--- config.mk ---
export PLATFORM = ihp-sg13g2
export DESIGN_NAME = rob_wb_arb
export DESIGN_NICKNAME = d
export VERILOG_FILES = /design/src/rtl/rob_defs_pkg.sv /design/src/rtl/rob_wb_fifo.sv /design/src/rtl/rob_wb_arb.sv
export SDC_FILE = /design/constraint.sdc
export NUM_CORES = 1
export LEC_CHECK = 0
export BUFFER_PORTS_ARGS = -buffer_cell sg13g2_buf_4
export CAP_MARGIN = 25
export CORE_ASPECT_RATIO = 1.2
export CORE_MARGIN = 22
export CORE_UTILIZATION = 36
export DETAILED_ROUTE_END_ITERATION = 7
export HOLD_SLACK_MARGIN = 0.06
export PLACE_DENSITY = 0.54
export REMOVE_ABC_BUFFERS = 1
export SYNTH_ARGS = -nofsm -noshare
export SYNTH_HDL_FRONTEND = slang
export SYNTH_HIERARCHICAL = 1
export SYNTH_SLANG_ARGS = --single-unit
--- constraint.sdc ---
create_clock -name clk -period 1.8 [get_ports clk]
set_clock_uncertainty 0.05 [all_clocks]
set_input_delay 0.18 -clock clk [delete_from_list [all_inputs] [get_ports clk]]
set_output_delay 0.18 -clock clk [all_outputs]
set_load 0.005 [all_outputs]
--- src/rtl/rob_defs_pkg.sv ---
// rtl/rob_defs_pkg.sv - shared ROB result types and writeback arbiter sizing
package rob_defs;

    localparam int ROB_ID_W = 6;
    typedef logic [ROB_ID_W-1:0] t_rob_id;

    typedef struct packed {
        t_rob_id     robid;
        logic        exc;
        logic [31:0] data;
    } t_rob_result;

    localparam int WB_NUM_SRC = 3;
    typedef logic [$clog2(WB_NUM_SRC)-1:0] t_wb_src_id;

endpackage

--- src/rtl/rob_wb_fifo.sv ---
// rtl/rob_wb_fifo.sv - per-source result FIFO feeding the writeback arbiter
//   clk, reset       : clock, async active-low reset
//   push, push_data  : write one entry (caller guarantees !full)
//   pop              : drop the head entry (caller guarantees !empty)
//   flush            : discard all entries, wins over push/pop
//   head             : oldest entry; only meaningful when !empty
//   empty, full      : occupancy flags from registered count
//   count            : number of entries held
module rob_wb_fifo #(
    parameter int  DEPTH = 2,
    parameter type T     = logic
) (
    input  logic                     clk,
    input  logic                     reset,
    input  logic                     push,
    input  T                         push_data,
    input  logic                     pop,
    input  logic                     flush,
    output T                         head,
    output logic                     empty,
    output logic                     full,
    output logic [$clog2(DEPTH):0]   count
);

    localparam int PW = $clog2(DEPTH);

    T               mem_q [DEPTH];
    T               mem_d [DEPTH];
    logic [PW-1:0]  rd_ptr_q, rd_ptr_d;
    logic [PW-1:0]  wr_ptr_q, wr_ptr_d;
    logic [PW:0]    count_q, count_d;

    always_comb begin
        mem_d    = mem_q;
        rd_ptr_d = rd_ptr_q;
        wr_ptr_d = wr_ptr_q;
        count_d  = count_q;
        if (flush) begin
            rd_ptr_d = '0;
            wr_ptr_d = '0;
            count_d  = '0;
        end else begin
            if (push) begin
                mem_d[wr_ptr_q] = push_data;
                wr_ptr_d        = wr_ptr_q + PW'(1);
            end
            if (pop) begin
                rd_ptr_d = rd_ptr_q + PW'(1);
            end
            case ({push, pop})
                2'b10:   count_d = count_q + (PW+1)'(1);
                2'b01:   count_d = count_q - (PW+1)'(1);
                default: count_d = count_q;
            endcase
        end
    end

    always_ff @(posedge clk or negedge reset) begin
        if (!reset) begin
            for (int i = 0; i < DEPTH; i++) begin
                mem_q[i] <= '0;
            end
            rd_ptr_q <= '0;
            wr_ptr_q <= '0;
            count_q  <= '0;
        end else begin
            mem_q    <= mem_d;
            rd_ptr_q <= rd_ptr_d;
            wr_ptr_q <= wr_ptr_d;
            count_q  <= count_d;
        end
    end

    assign head  = mem_q[rd_ptr_q];
    assign empty = (count_q == '0);
    assign full  = (count_q == (PW+1)'(DEPTH));
    assign count = count_q;

    always_ff @(posedge clk) begin
        if (reset) begin
            assert (count_q <= (PW+1)'(DEPTH));
            assert (!(pop && empty && !flush));
            assert (!(push && full && !flush));
        end
    end

endmodule

--- src/rtl/rob_wb_arb.sv ---
// rtl/rob_wb_arb.sv - round-robin result writeback arbiter in front of the ROB
//   clk, reset      : clock, async active-low reset
//   src_valid_ex    : per-source result offered this cycle
//   src_result_ex   : per-source result payload
//   src_ready_ex    : per-source "FIFO not full", from registered count
//   br_mispred_rb1  : retire-time mispredict, discards all buffered results
//   ro_valid_rb0    : registered ROB result write strobe
//   ro_result_rb0   : registered ROB result payload (held when idle)
//   wb_src_rb0      : registered index of the granted source (held when idle)
module rob_wb_arb
    import rob_defs::*;
#(
    parameter int NUM_SRC = WB_NUM_SRC,
    parameter int DEPTH   = 2
) (
    input  logic                clk,
    input  logic                reset,
    input  logic [NUM_SRC-1:0]  src_valid_ex,
    input  t_rob_result         src_result_ex [NUM_SRC],
    output logic [NUM_SRC-1:0]  src_ready_ex,
    input  logic                br_mispred_rb1,
    output logic                ro_valid_rb0,
    output t_rob_result         ro_result_rb0,
    output t_wb_src_id          wb_src_rb0
);

    localparam int CNT_W = $clog2(DEPTH) + 1;

    t_rob_result        head_w   [NUM_SRC];
    logic [CNT_W-1:0]   count_w  [NUM_SRC];
    logic [NUM_SRC-1:0] empty_vec;
    logic [NUM_SRC-1:0] full_vec;
    logic [NUM_SRC-1:0] push_vec;
    logic [NUM_SRC-1:0] pop_vec;

    logic               gnt_valid;
    t_wb_src_id         gnt_idx;
    t_wb_src_id         cand;

    logic               ro_valid_q, ro_valid_d;
    t_rob_result        ro_result_q, ro_result_d;
    t_wb_src_id         wb_src_q, wb_src_d;
    t_wb_src_id         rr_q, rr_d;

    for (genvar i = 0; i < NUM_SRC; i++) begin : g_src
        // Readiness ignores same-cycle pops so the source sees a purely registered signal.
        assign src_ready_ex[i] = !full_vec[i];
        assign push_vec[i]     = src_valid_ex[i] && src_ready_ex[i] && !br_mispred_rb1;

        rob_wb_fifo #(
            .DEPTH (DEPTH),
            .T     (t_rob_result)
        ) u_fifo (
            .clk       (clk),
            .reset     (reset),
            .push      (push_vec[i]),
            .push_data (src_result_ex[i]),
            .pop       (pop_vec[i]),
            .flush     (br_mispred_rb1),
            .head      (head_w[i]),
            .empty     (empty_vec[i]),
            .full      (full_vec[i]),
            .count     (count_w[i])
        );

        always_ff @(posedge clk) begin
            if (reset) begin
                assert (count_w[i] <= CNT_W'(DEPTH));
            end
        end
    end

    // Scan starts one past the last grant and wraps, so the last winner is lowest priority.
    always_comb begin
        gnt_valid = 1'b0;
        gnt_idx   = '0;
        cand      = rr_q;
        if (!br_mispred_rb1) begin
            for (int k = 0; k < NUM_SRC; k++) begin
                cand = (cand == t_wb_src_id'(NUM_SRC-1)) ? '0 : cand + t_wb_src_id'(1);
                if (!gnt_valid && !empty_vec[cand]) begin
                    gnt_valid = 1'b1;
                    gnt_idx   = cand;
                end
            end
        end
    end

    always_comb begin
        pop_vec = '0;
        for (int i = 0; i < NUM_SRC; i++) begin
            pop_vec[i] = gnt_valid && (gnt_idx == t_wb_src_id'(i));
        end
    end

    always_comb begin
        ro_valid_d  = gnt_valid;
        ro_result_d = ro_result_q;
        wb_src_d    = wb_src_q;
        rr_d        = rr_q;
        if (gnt_valid) begin
            ro_result_d = head_w[gnt_idx];
            wb_src_d    = gnt_idx;
            rr_d        = gnt_idx;
        end
    end

    always_ff @(posedge clk or negedge reset) begin
        if (!reset) begin
            ro_valid_q  <= 1'b0;
            ro_result_q <= '0;
            wb_src_q    <= '0;
            rr_q        <= t_wb_src_id'(NUM_SRC-1);
        end else begin
            ro_valid_q  <= ro_valid_d;
            ro_result_q <= ro_result_d;
            wb_src_q    <= wb_src_d;
            rr_q        <= rr_d;
        end
    end

    assign ro_valid_rb0  = ro_valid_q;
    assign ro_result_rb0 = ro_result_q;
    assign wb_src_rb0    = wb_src_q;

    always_ff @(posedge clk) begin
        if (reset) begin
            assert ($onehot0(pop_vec));
        end
    end

endmodule

==> flow_metrics.py, run 1 <==
metrics = {
    "routing": {
        "wl_metal3_mm": 25.6,
        "avgViaCountPerCell": 6.39,
        "metal2_length_mm": 30.6,
        "highest_layer": "Metal4",
        "drt_pass1_iterations": 4,
        "routed_wl_mm": 56.8,
        "drcViolationCount": 0,
        "via_count": 9839,
        "metal4WireLength_um": 612,
        "ant_nets": 0,
        "dr.first_iter.drc_count": 474,
        "wl_per_cell_um": 36.9,
    },
    "timing": {
        "tns_ns": 0,
        "hold_viol_final": 0,
        "rsz0062_at_grt": "false",
        "slew_headroom": 0.874,
        "drv_slew": 0,
        "worstMarginPinSlew_ns": 0.316,
        "clock.fmax_ghz": 0.615,
        "setup_violations": 0,
        "drv_fanout": 0,
        "final.period_utilization": 0.904,
        "period_minus_slack_ns": 1.63,
    },
    "cts": {
        "cts_tree": "built",
        "clock_latency_ns": 0.27,
        "cts.sinks": 289,
        "ctsLongestPathBuffers": 3,
        "h-tree-depth": 3,
        "cts_buffers": 46,
        "cts_resized": 0,
        "cts-root-buf": "buf_16",
        "clkTransAtPathRegs_ns": 0.02,
    },
    "floorplan": {
        "rows": 76,
        "core_mm2": 0.0694,
        "die_h_um": 334,
        "fp.dieW_um": 286,
        "die-area_mm2": 0.0956,
        "start_util": 0.365,
        "io_pins": 168,
        "n_tap_cell": 0,
    },
    "yosys": {
        "synth_top_area_cell": "dfrbpq_1",
        "synthDistinctLibCells": 27,
        "synth_most_common_cell": "mux2_1",
        "synthFlopType": "dfrbpq_1",
        "avgSynthCellArea_um2": 23.0,
        "postSynthCellCount": 1100,
        "synth_top_area_share": 0.560,
        "ys_top_cells_by_count": "354 x mux2_1, 289 x dfrbpq_1, 72 x nor3_1, 52 x inv_1, 44 x a21oi_1",
        "synth_area_mm2": 0.0253,
        "yosysSeqAreaShare": 0.560,
        "ys_ff_latch": 289,
        "yosys_warnings": 6,
        "synth.area.top_cells": "dfrbpq_1 56%, mux2_1 25%, nor3_1 2.6%",
    },
    "worst_setup_path": {
        "crit_chain": "nor2b_1 -> inv_1 -> and3_1 -> inv_1 -> nor3_2 -> buf_2 -> buf_2 -> buf_1 -> mux2_1",
        "crit_slowest_cell": "dfrbpq_1",
        "cp_num_buf_inv": 5,
        "path_depth": 9,
        "cp_slowest_stage_delay_ns": 0.22,
        "worstSetupPathType": "register to register",
        "critPathLaunch": "g_src[1].u_fifo/count[0]$_DFFE_PN0P_",
        "required_ns": 1.89,
        "ff2ff_path_depth": 9,
        "endpoint_kind": "register",
        "worstPathArrival_ns": 1.72,
        "r2r_start": "g_src[1].u_fifo/count[0]$_DFFE_PN0P_",
        "ff2ff_setup_slack_ns": 0.17,
        "cp_top_family": "buffers and inverters",
        "crit_path_end": "g_src[1].u_fifo/mem_q[71]$_DFFE_PN0P_",
        "crit_path_start_kind": "register",
        "crit_fanout": 8,
        "reg2reg_to": "g_src[1].u_fifo/mem_q[71]$_DFFE_PN0P_",
    },
    "final_layout": {
        "syn_to_final_growth_pct": 27.8,
        "drive_gt1_frac": 0.177,
        "antenna_cells": 0,
        "fin_area_mm2": 0.0323,
        "fillers": 3899,
        "final_net_count": 1660,
        "multiInputGateArea_mm2": 0.00962,
        "regArea_mm2": 0.0142,
    },
    "grt": {
        "antenna_found_initial": 0,
        "grt_first_pass_wirelength_mm": 84.1,
        "grt_max_degree": 9,
        "grtUsageTotal": 0.0781,
        "gr-total-overflow": 0,
        "grt_pass1_vias": 10900,
    },
    "pwr": {
        "power_density_mw_per_mm2": 847,
        "ir_drop_uv": 14200,
        "p_leak_nw": 2590,
    },
    "placed_design": {
        "place.gp.congestion": 0.510,
        "portBuffers": 167,
        "post-dp-hpwl_mm": 44.2,
        "placed_cell_area_mm2": 0.0281,
    },
    "hold_path": {
        "hold_class": "input pin to register",
    },
    "status": {
        "outcome": "finished clean",
    },
    "run": {
        "maxCapViolCount": 0,
    },
}
-- registers in the layout (all words and copies together) (netlist names) --
register,count
g_src.u_fifo/count,6
g_src.u_fifo/mem_q,234
g_src.u_fifo/rd_ptr_q,3
g_src.u_fifo/wr_ptr_q,3
ro_result_rb0,39
ro_valid_rb0,1
rr_q,1
wb_src_rb0,2
-- worst min path at each step --
stage / start / to / slack, ns / depth (start not counted)
final: src_result_ex[79] / g_src[0].u_fifo/mem_q[1]$_DFFE_PN0P_ / 0.09 / 2
after global routing: src_result_ex[79] / g_src[0].u_fifo/mem_q[1]$_DFFE_PN0P_ / 0.06 / 2
after CTS: src_result_ex[79] / g_src[0].u_fifo/mem_q[1]$_DFFE_PN0P_ / 0.06 / 2
after detailed placement: wb_src_rb0[1]$_DFFE_PN0P_ / wb_src_rb0[1]$_DFFE_PN0P_ / 0.25 / 2
after global placement: wb_src_rb0[1]$_DFFE_PN0P_ / wb_src_rb0[1]$_DFFE_PN0P_ / 0.25 / 2
after floorplan: br_mispred_rb1 / g_src[0].u_fifo/count[0]$_DFFE_PN0P_ / 0.19 / 1
-- layout by cell type, fill, tap and decap left out, types with 40 or more instances in the layout --
| cell type | instances |
|---|---|
| a21oi_1 | 44 |
| mux2_1 | 354 |
| inv_1 | 53 |
| nand2_1 | 42 |
| nor3_1 | 72 |
| dfrbpq_1 | 289 |
| buf_16 | 50 |
| dlygate4sd3_1 | 116 |
| buf_1 | 141 |
| buf_4 | 176 |
| a22oi_1 | 40 |
-- metal layers --
metal   track usage  vias up
Metal5            0        -
Metal4    0.0000450        0
Metal3        0.126      112
Metal2        0.193     4660
Metal1            -     5067
-- final cells by class --
type,count,area share
Clock buffer,50,0.0702
Inverter,53,0.00910
Multi-Input combinational cell,672,0.298
Timing Repair Buffer,475,0.185
Clock inverter,1,0.000168
Sequential cell,289,0.438
-- power breakdown --
group | internal, mW | switching (mW)
logic | 4.17 | 3.34
clock network | 4.04 | 1.99
registers | 12.7 | 1.10
total | 20.9 | 6.43
-- timing repair --
action | CTS | global route
hold endpoints to repair | 232 | 0
setup buffers | 0 | 0
hold buffers | 116 | 0
-- stage by stage --
stage	utilization	cells	worst slack (ns)	hold slack, ns	total power, mW
2_1_floorplan	-	1014	-0.459	0.186	18.3
5_1_grt	0.466	1540	0.0455	0.0622	28.7
3_5_place_dp	0.406	1373	0.186	0.245	21.3
6_report	0.466	1540	0.173	0.0896	27.4
3_3_place_gp	0.406	1371	0.265	0.253	21.2
4_1_cts	0.466	1540	0.180	0.0620	27.5
-- cells by family (layout without fill, tap and decap cells) --
family,after synthesis,count (layout),share of synthesized area
multiplexers,354,354,0.254
flip-flops,289,289,0.560
AND/OR/NAND/NOR,169,169,0.0578
buffers and inverters,139,579,0.0597
AO/OA/AOI/OAI,137,137,0.0616
XOR/XNOR,12,12,0.00689
(Power assumes the default switching activity.)
==> run 2: changes to the inputs <==
--- a/config.mk
+++ b/config.mk
@@ -9,10 +9,10 @@
 export CAP_MARGIN = 25
 export CORE_ASPECT_RATIO = 1.2
 export CORE_MARGIN = 22
-export CORE_UTILIZATION = 36
+export CORE_UTILIZATION = 50
 export DETAILED_ROUTE_END_ITERATION = 7
 export HOLD_SLACK_MARGIN = 0.06
-export PLACE_DENSITY = 0.54
+export PLACE_DENSITY = 0.71
 export REMOVE_ABC_BUFFERS = 1
 export SYNTH_ARGS = -nofsm -noshare
 export SYNTH_HDL_FRONTEND = slang
==> run 2 against run 1 <==
Worst setup slack better by 0.0028 ns. Design area down 0.40%. Flip-flop and latch count unchanged. Combinational power about the same. Sequential power about the same. Register-to-register slack about the same. First-iteration DRC count up 24%. Power down 1.7%. Maximum frequency up 0.17%. Non-clock buffer count up 14. Hold slack better by 0.047 ns.
==> flow_metrics.py, run 2 (synthesis results as in run 1) <==
metrics = {
    "grt": {
        "use_metal4": 0.00162,
        "gr-total-overflow": 0,
        "gr-usage-metal2": 0.241,
        "antenna_found_initial": 0,
        "busiest_layer": "Metal2",
        "grt_max_degree": 9,
        "metal3_usage": 0.152,
        "grtUsageTotal": 0.0965,
        "grt_first_pass_wirelength_mm": 80.5,
        "grt_pass1_vias": 10700,
    },
    "final_layout": {
        "final_common_cell": "mux2_1",
        "fin_area_mm2": 0.0322,
        "mostFrequentLayoutCells": "354 x mux2_1, 289 x dfrbpq_1, 175 x buf_4, 156 x buf_1, 118 x dlygate4sd3_1",
        "fillers": 2180,
        "fin_cells": 1554,
        "antenna_cells": 0,
        "regMostFlops": "g_src.u_fifo/mem_q",
        "final_net_count": 1674,
        "drive_gt1_frac": 0.174,
        "regArea_mm2": 0.0142,
        "syn_to_final_growth_pct": 27.3,
        "multiInputGateArea_mm2": 0.00962,
        "largest_reg_flops": 234,
    },
    "timing": {
        "period_minus_slack_ns": 1.62,
        "setup_ws_ns": 0.175,
        "slew_headroom": 0.863,
        "tns_ns": 0,
        "setup_violations": 0,
        "drv_slew": 0,
        "worstMarginPinSlew_ns": 0.344,
        "final.period_utilization": 0.903,
        "rsz0062_at_grt": "false",
        "drv_fanout": 0,
        "clock.fmax_ghz": 0.616,
        "hold_viol_final": 0,
    },
    "placed_design": {
        "dp_worst_setup_slack_ns": 0.226,
        "post-dp-hpwl_mm": 40.9,
        "place.gp.congestion": 0.518,
        "dp_cells": 1385,
        "placed_cell_area_mm2": 0.0282,
        "portBuffers": 167,
    },
    "routing": {
        "drcViolationCount": 0,
        "via_count": 10000,
        "ant_nets": 0,
        "routed_wl_mm": 53.4,
        "drt_pass1_iterations": 5,
        "wl_per_cell_um": 34.4,
        "dr.first_iter.drc_count": 590,
        "avgViaCountPerCell": 6.45,
    },
    "hold_path": {
        "hold_class": "input pin to async pin",
    },
    "pwr": {
        "ir_drop_uv": 13800,
        "p_comb_frac": 0.278,
        "p_seq_frac": 0.516,
        "power_switching_mw": 6.36,
        "p_int_mw": 20.6,
        "p_leak_nw": 1390,
        "clkPwrFrac": 0.206,
        "power_density_mw_per_mm2": 836,
        "p_sw_frac": 0.236,
    },
    "cts": {
        "cts_setup_buffers": 0,
        "h-tree-depth": 3,
        "cts_tree": "built",
        "clkTransAtPathRegs_ns": 0.03,
        "ctsLongestPathBuffers": 3,
        "cts.sinks": 289,
        "cts-root-buf": "buf_8",
        "cts_buffers": 46,
        "clock_latency_ns": 0.30,
    },
    "floorplan": {
        "io_pins": 168,
        "die-area_mm2": 0.0724,
        "fp.dieW_um": 249,
        "core_mm2": 0.0496,
        "die_h_um": 290,
        "start_util": 0.510,
        "rows": 64,
        "n_tap_cell": 0,
    },
    "worst_setup_path": {
        "ff2ff_path_depth": 6,
        "crit_fanout": 8,
        "worstSetupPathType": "register to register",
        "ff2ff_setup_slack_ns": 0.18,
        "r2r_start": "g_src[1].u_fifo/count[0]$_DFFE_PN0P_",
        "worstPathArrival_ns": 1.73,
        "reg2reg_to": "ro_result_rb0[8]$_DFFE_PN0P_",
        "required_ns": 1.91,
        "endpoint_kind": "register",
        "crit_path_start_kind": "register",
    },
    "run": {
        "maxCapViolCount": 0,
    },
    "status": {
        "outcome": "finished clean",
    },
}
run 2: cell count changes in the layout (fill, tap and decap cells not counted):
cell and delta:
buf_1 +15, buf_16 -9, buf_8 +6, dlygate4sd3_1 +2
buf_2 +1, buf_4 -1
run 2: worst max path at each step:
stage                                              start                              endpoint  slack, ns  depth (start not counted)
detailed placement  g_src[1].u_fifo/count[0]$_DFFE_PN0P_         ro_result_rb0[25]$_DFFE_PN0P_       0.23                          6
finish              g_src[1].u_fifo/count[0]$_DFFE_PN0P_          ro_result_rb0[8]$_DFFE_PN0P_       0.18                          6
global placement    g_src[1].u_fifo/count[0]$_DFFE_PN0P_         ro_result_rb0[23]$_DFFE_PN0P_       0.23                          6
global route        g_src[1].u_fifo/count[0]$_DFFE_PN0P_          ro_result_rb0[8]$_DFFE_PN0P_       0.06                          6
floorplan                                 br_mispred_rb1  g_src[0].u_fifo/mem_q[0]$_DFFE_PN0P_      -0.46                          4
CTS                 g_src[1].u_fifo/count[0]$_DFFE_PN0P_          ro_result_rb0[8]$_DFFE_PN0P_       0.22                          6
run 2: layer usage:
| layer | part of all wire | up-vias | wire length (um) |
|---|---|---|---|
| Metal1 | - | 5091 | - |
| Metal2 | 0.53 | 4721 | 28400 |
| Metal3 | 0.44 | 212 | 23500 |
| Metal4 | 0.028 | 7 | 1500 |
| Metal5 | 0.00058 | - | 31 |
run 2: layout make-up:
type | instances | share of cell area
inverter | 53 | 0.00913
timing repair buffer | 489 | 0.188
clock inverter | 1 | 0.000169
clock buffer | 50 | 0.0644
multi-input combinational | 672 | 0.299
sequential | 289 | 0.440
run 2: metrics by stage:
step | power [mW] | util | hold slack [ns]
detailed placement | 21.2 | 0.568 | 0.244
CTS | 26.9 | 0.649 | 0.123
finish | 26.9 | 0.649 | 0.137
floorplan | 18.3 | - | 0.186
global route | 28.0 | 0.649 | 0.116
global placement | 21.0 | 0.568 | 0.241
run 2: timing repair:
item | in CTS | in global routing
hold endpoints to repair | 236 | 0
hold buffers | 118 | 0
gates resized for setup | 0 | 0
run 2: power groups by stage:
stage	clock [mW]	sequential (mW)	combinational [mW]
after detailed placement	0	14.0	7.26
final	5.54	13.9	7.49
after CTS	5.59	13.9	7.47
after floorplan	0	13.7	4.64
after global routing	5.79	14.1	8.13
after global placement	0	13.9	7.14
run 2: worst max-delay path, stage by stage (launching register included):
cell,delay (ns)
dfrbpq_1,0.20
nor2_1,0.27
a21o_1,0.33
buf_2,0.18
buf_1,0.19
a22oi_1,0.10
a221oi_1,0.16
==> run 3: changes to the inputs <==
--- a/config.mk
+++ b/config.mk
@@ -8,7 +8,7 @@
 export BUFFER_PORTS_ARGS = -buffer_cell sg13g2_buf_4
 export CAP_MARGIN = 25
 export CORE_ASPECT_RATIO = 1.2
-export CORE_MARGIN = 22
+export CORE_MARGIN = 20
 export CORE_UTILIZATION = 50
 export DETAILED_ROUTE_END_ITERATION = 7
 export HOLD_SLACK_MARGIN = 0.06
==> run 3 against run 2 <==
Combinational power down 0.8%. Sequential power about the same. Flip-flop and latch count unchanged. Worst setup slack better by 0.013 ns. Utilization down 0.11 points. Die area down 3.0%. Critical path depth up 3. Clock power about the same. Register-to-register slack better by 0.04 ns. Maximum frequency up 0.82%. Hold slack better by 0.043 ns. Critical endpoint is now ro_result_rb0[35]$_DFFE_PN0P_. Largest power group unchanged. Highest routed layer is now Metal4.
==> flow_metrics.py, run 3 (synthesis results as in run 1) <==
metrics = {
    "cts": {
        "cts_tree": "built",
        "cts-root-buf": "buf_8",
        "clkTransAtPathRegs_ns": 0.03,
        "h-tree-depth": 3,
        "cts_buffers": 46,
        "cts.sinks": 289,
        "clock_latency_ns": 0.31,
        "cts_setup_buffers": 0,
        "ctsLongestPathBuffers": 3,
    },
    "timing": {
        "drv_slew": 0,
        "slew_headroom": 0.881,
        "hold_viol_final": 0,
        "setup_violations": 0,
        "drv_fanout": 0,
        "clock.fmax_ghz": 0.621,
        "rsz0062_at_grt": "false",
        "period_minus_slack_ns": 1.61,
        "final.period_utilization": 0.895,
        "setup_ws_ns": 0.189,
        "worstMarginPinSlew_ns": 0.298,
    },
    "floorplan": {
        "die_h_um": 286,
        "fp.dieW_um": 245,
        "io_pins": 168,
        "rows": 64,
        "core_mm2": 0.0496,
        "die-area_mm2": 0.0702,
        "start_util": 0.510,
        "n_tap_cell": 0,
    },
    "pwr": {
        "ir_drop_uv": 20500,
        "power.total_mw": 26.9,
        "p_int_mw": 20.6,
        "p_seq_frac": 0.517,
        "power_switching_mw": 6.29,
        "p_leak_nw": 1390,
        "clkPwrFrac": 0.206,
        "p_sw_frac": 0.234,
        "p_comb_frac": 0.277,
        "power_density_mw_per_mm2": 836,
    },
    "placed_design": {
        "dp_cells": 1372,
        "dp_worst_setup_slack_ns": 0.233,
        "place.gp.congestion": 0.536,
        "post-dp-hpwl_mm": 40.0,
        "portBuffers": 167,
    },
    "final_layout": {
        "mostFrequentLayoutCells": "354 x mux2_1, 289 x dfrbpq_1, 178 x buf_4, 147 x buf_1, 118 x dlygate4sd3_1",
        "drive_gt1_frac": 0.173,
        "syn_to_final_growth_pct": 27.1,
        "fin_cells": 1541,
        "final_common_cell": "mux2_1",
        "largest_reg_flops": 234,
        "fillers": 2191,
        "antenna_cells": 0,
        "regMostFlops": "g_src.u_fifo/mem_q",
        "regArea_mm2": 0.0142,
        "multiInputGateArea_mm2": 0.00962,
        "final_net_count": 1661,
        "finish.utilization": 0.648,
    },
    "worst_setup_path": {
        "critPathLaunch": "br_mispred_rb1",
        "crit_slowest_cell": "dlygate4sd3_1",
        "cp_common_cell": "buf_1",
        "reg2reg_to": "ro_result_rb0[30]$_DFFE_PN0P_",
        "r2r_start": "g_src[2].u_fifo/count[0]$_DFFE_PN0P_",
        "endpoint_kind": "register",
        "required_ns": 1.92,
        "ff2ff_path_depth": 7,
        "crit_fanout": 8,
        "crit_chain": "dlygate4sd3_1 -> buf_4 -> buf_1 -> buf_1 -> buf_1 -> buf_1 -> nor3_1 -> a22oi_1 -> a221oi_1",
        "crit_path_start_kind": "input pin",
        "worstSetupPathType": "input pin to register",
        "worstPathArrival_ns": 1.73,
        "cp_slowest_stage_delay_ns": 0.37,
        "ff2ff_setup_slack_ns": 0.22,
    },
    "routing": {
        "wl_metal3_mm": 22.7,
        "dr.first_iter.drc_count": 577,
        "via_count": 9774,
        "routed_wl_mm": 51.9,
        "drcViolationCount": 0,
        "avgViaCountPerCell": 6.34,
        "metal2_length_mm": 27.7,
        "drt_pass1_iterations": 5,
        "wl_per_cell_um": 33.7,
        "metal4WireLength_mm": 1.46,
        "ant_nets": 0,
    },
    "grt": {
        "grtUsageTotal": 0.0985,
        "gr-total-overflow": 0,
        "antenna_found_initial": 0,
        "grt_pass1_vias": 10700,
        "grt_max_degree": 9,
        "grt_first_pass_wirelength_mm": 79.8,
    },
    "hold_path": {
        "hold_class": "input pin to async pin",
    },
    "status": {
        "outcome": "finished clean",
    },
    "run": {
        "maxCapViolCount": 0,
    },
}
## run 3: cell types whose count changed in the layout (fill, tap and decap cells not counted)
| cell | before | now |
|---|---|---|
| buf_8 | 14 | 16 |
| buf_1 | 156 | 147 |
| buf_4 | 175 | 178 |
| buf_2 | 35 | 26 |
## run 3: area by class of cell
type / instances / share of cell area
sequential: 289 / 0.441
multi-input combinational: 672 / 0.299
timing repair buffer: 476 / 0.186
clock buffer: 50 / 0.0645
inverter: 53 / 0.00915
clock inverter: 1 / 0.000169
## run 3: power by group through the flow
stage / combinational (mW) / clock [mW] / sequential (mW)
4_1_cts: 7.44 / 5.58 / 13.9
6_report: 7.43 / 5.55 / 13.9
3_5_place_dp: 7.25 / 0 / 13.9
3_3_place_gp: 7.08 / 0 / 13.9
2_1_floorplan: 4.64 / 0 / 13.7
5_1_grt: 8.14 / 5.81 / 14.1
## run 3: how the worst max path moves through the flow
stage	end	slack [ns]	depth (start not counted)
3_5_place_dp	ro_result_rb0[30]$_DFFE_PN0P_	0.23	7
2_1_floorplan	g_src[0].u_fifo/mem_q[0]$_DFFE_PN0P_	-0.46	4
6_report	ro_result_rb0[35]$_DFFE_PN0P_	0.19	9
4_1_cts	g_src[2].u_fifo/mem_q[60]$_DFFE_PN0P_	0.18	9
3_3_place_gp	ro_result_rb0[35]$_DFFE_PN0P_	0.27	7
5_1_grt	ro_result_rb0[15]$_DFFE_PN0P_	0.05	7
## run 3: per-layer routing
metal | vias up | part of all wire | track usage
Metal5 | - | 0 | 0
Metal4 | 0 | 0.028 | 0.000819
Metal3 | 200 | 0.44 | 0.151
Metal2 | 4513 | 0.53 | 0.254
Metal1 | 5061 | - | -
## run 3: critical path: cells and delay by family
kind | cells | cell delay [ns]
AO/OA/AOI/OAI | 2 | 0.27
AND/OR/NAND/NOR | 1 | 0.15
buffers and inverters | 6 | 1.12
## run 3: metrics by stage
stage | area, um^2 | hold WS, ns | setup TNS, ns
floorplan | 24100 | 0.186 | -76.85
global placement | 28100 | 0.247 | 0
detailed placement | 28100 | 0.245 | 0
CTS | 32100 | 0.161 | 0
global route | 32100 | 0.155 | 0
finish | 32100 | 0.180 | 0
## run 3: what timing repair did
item	4_1_cts	5_1_grt
resized for setup	0	0
endpoints found under the hold margin	235	0
hold buffers	118	0
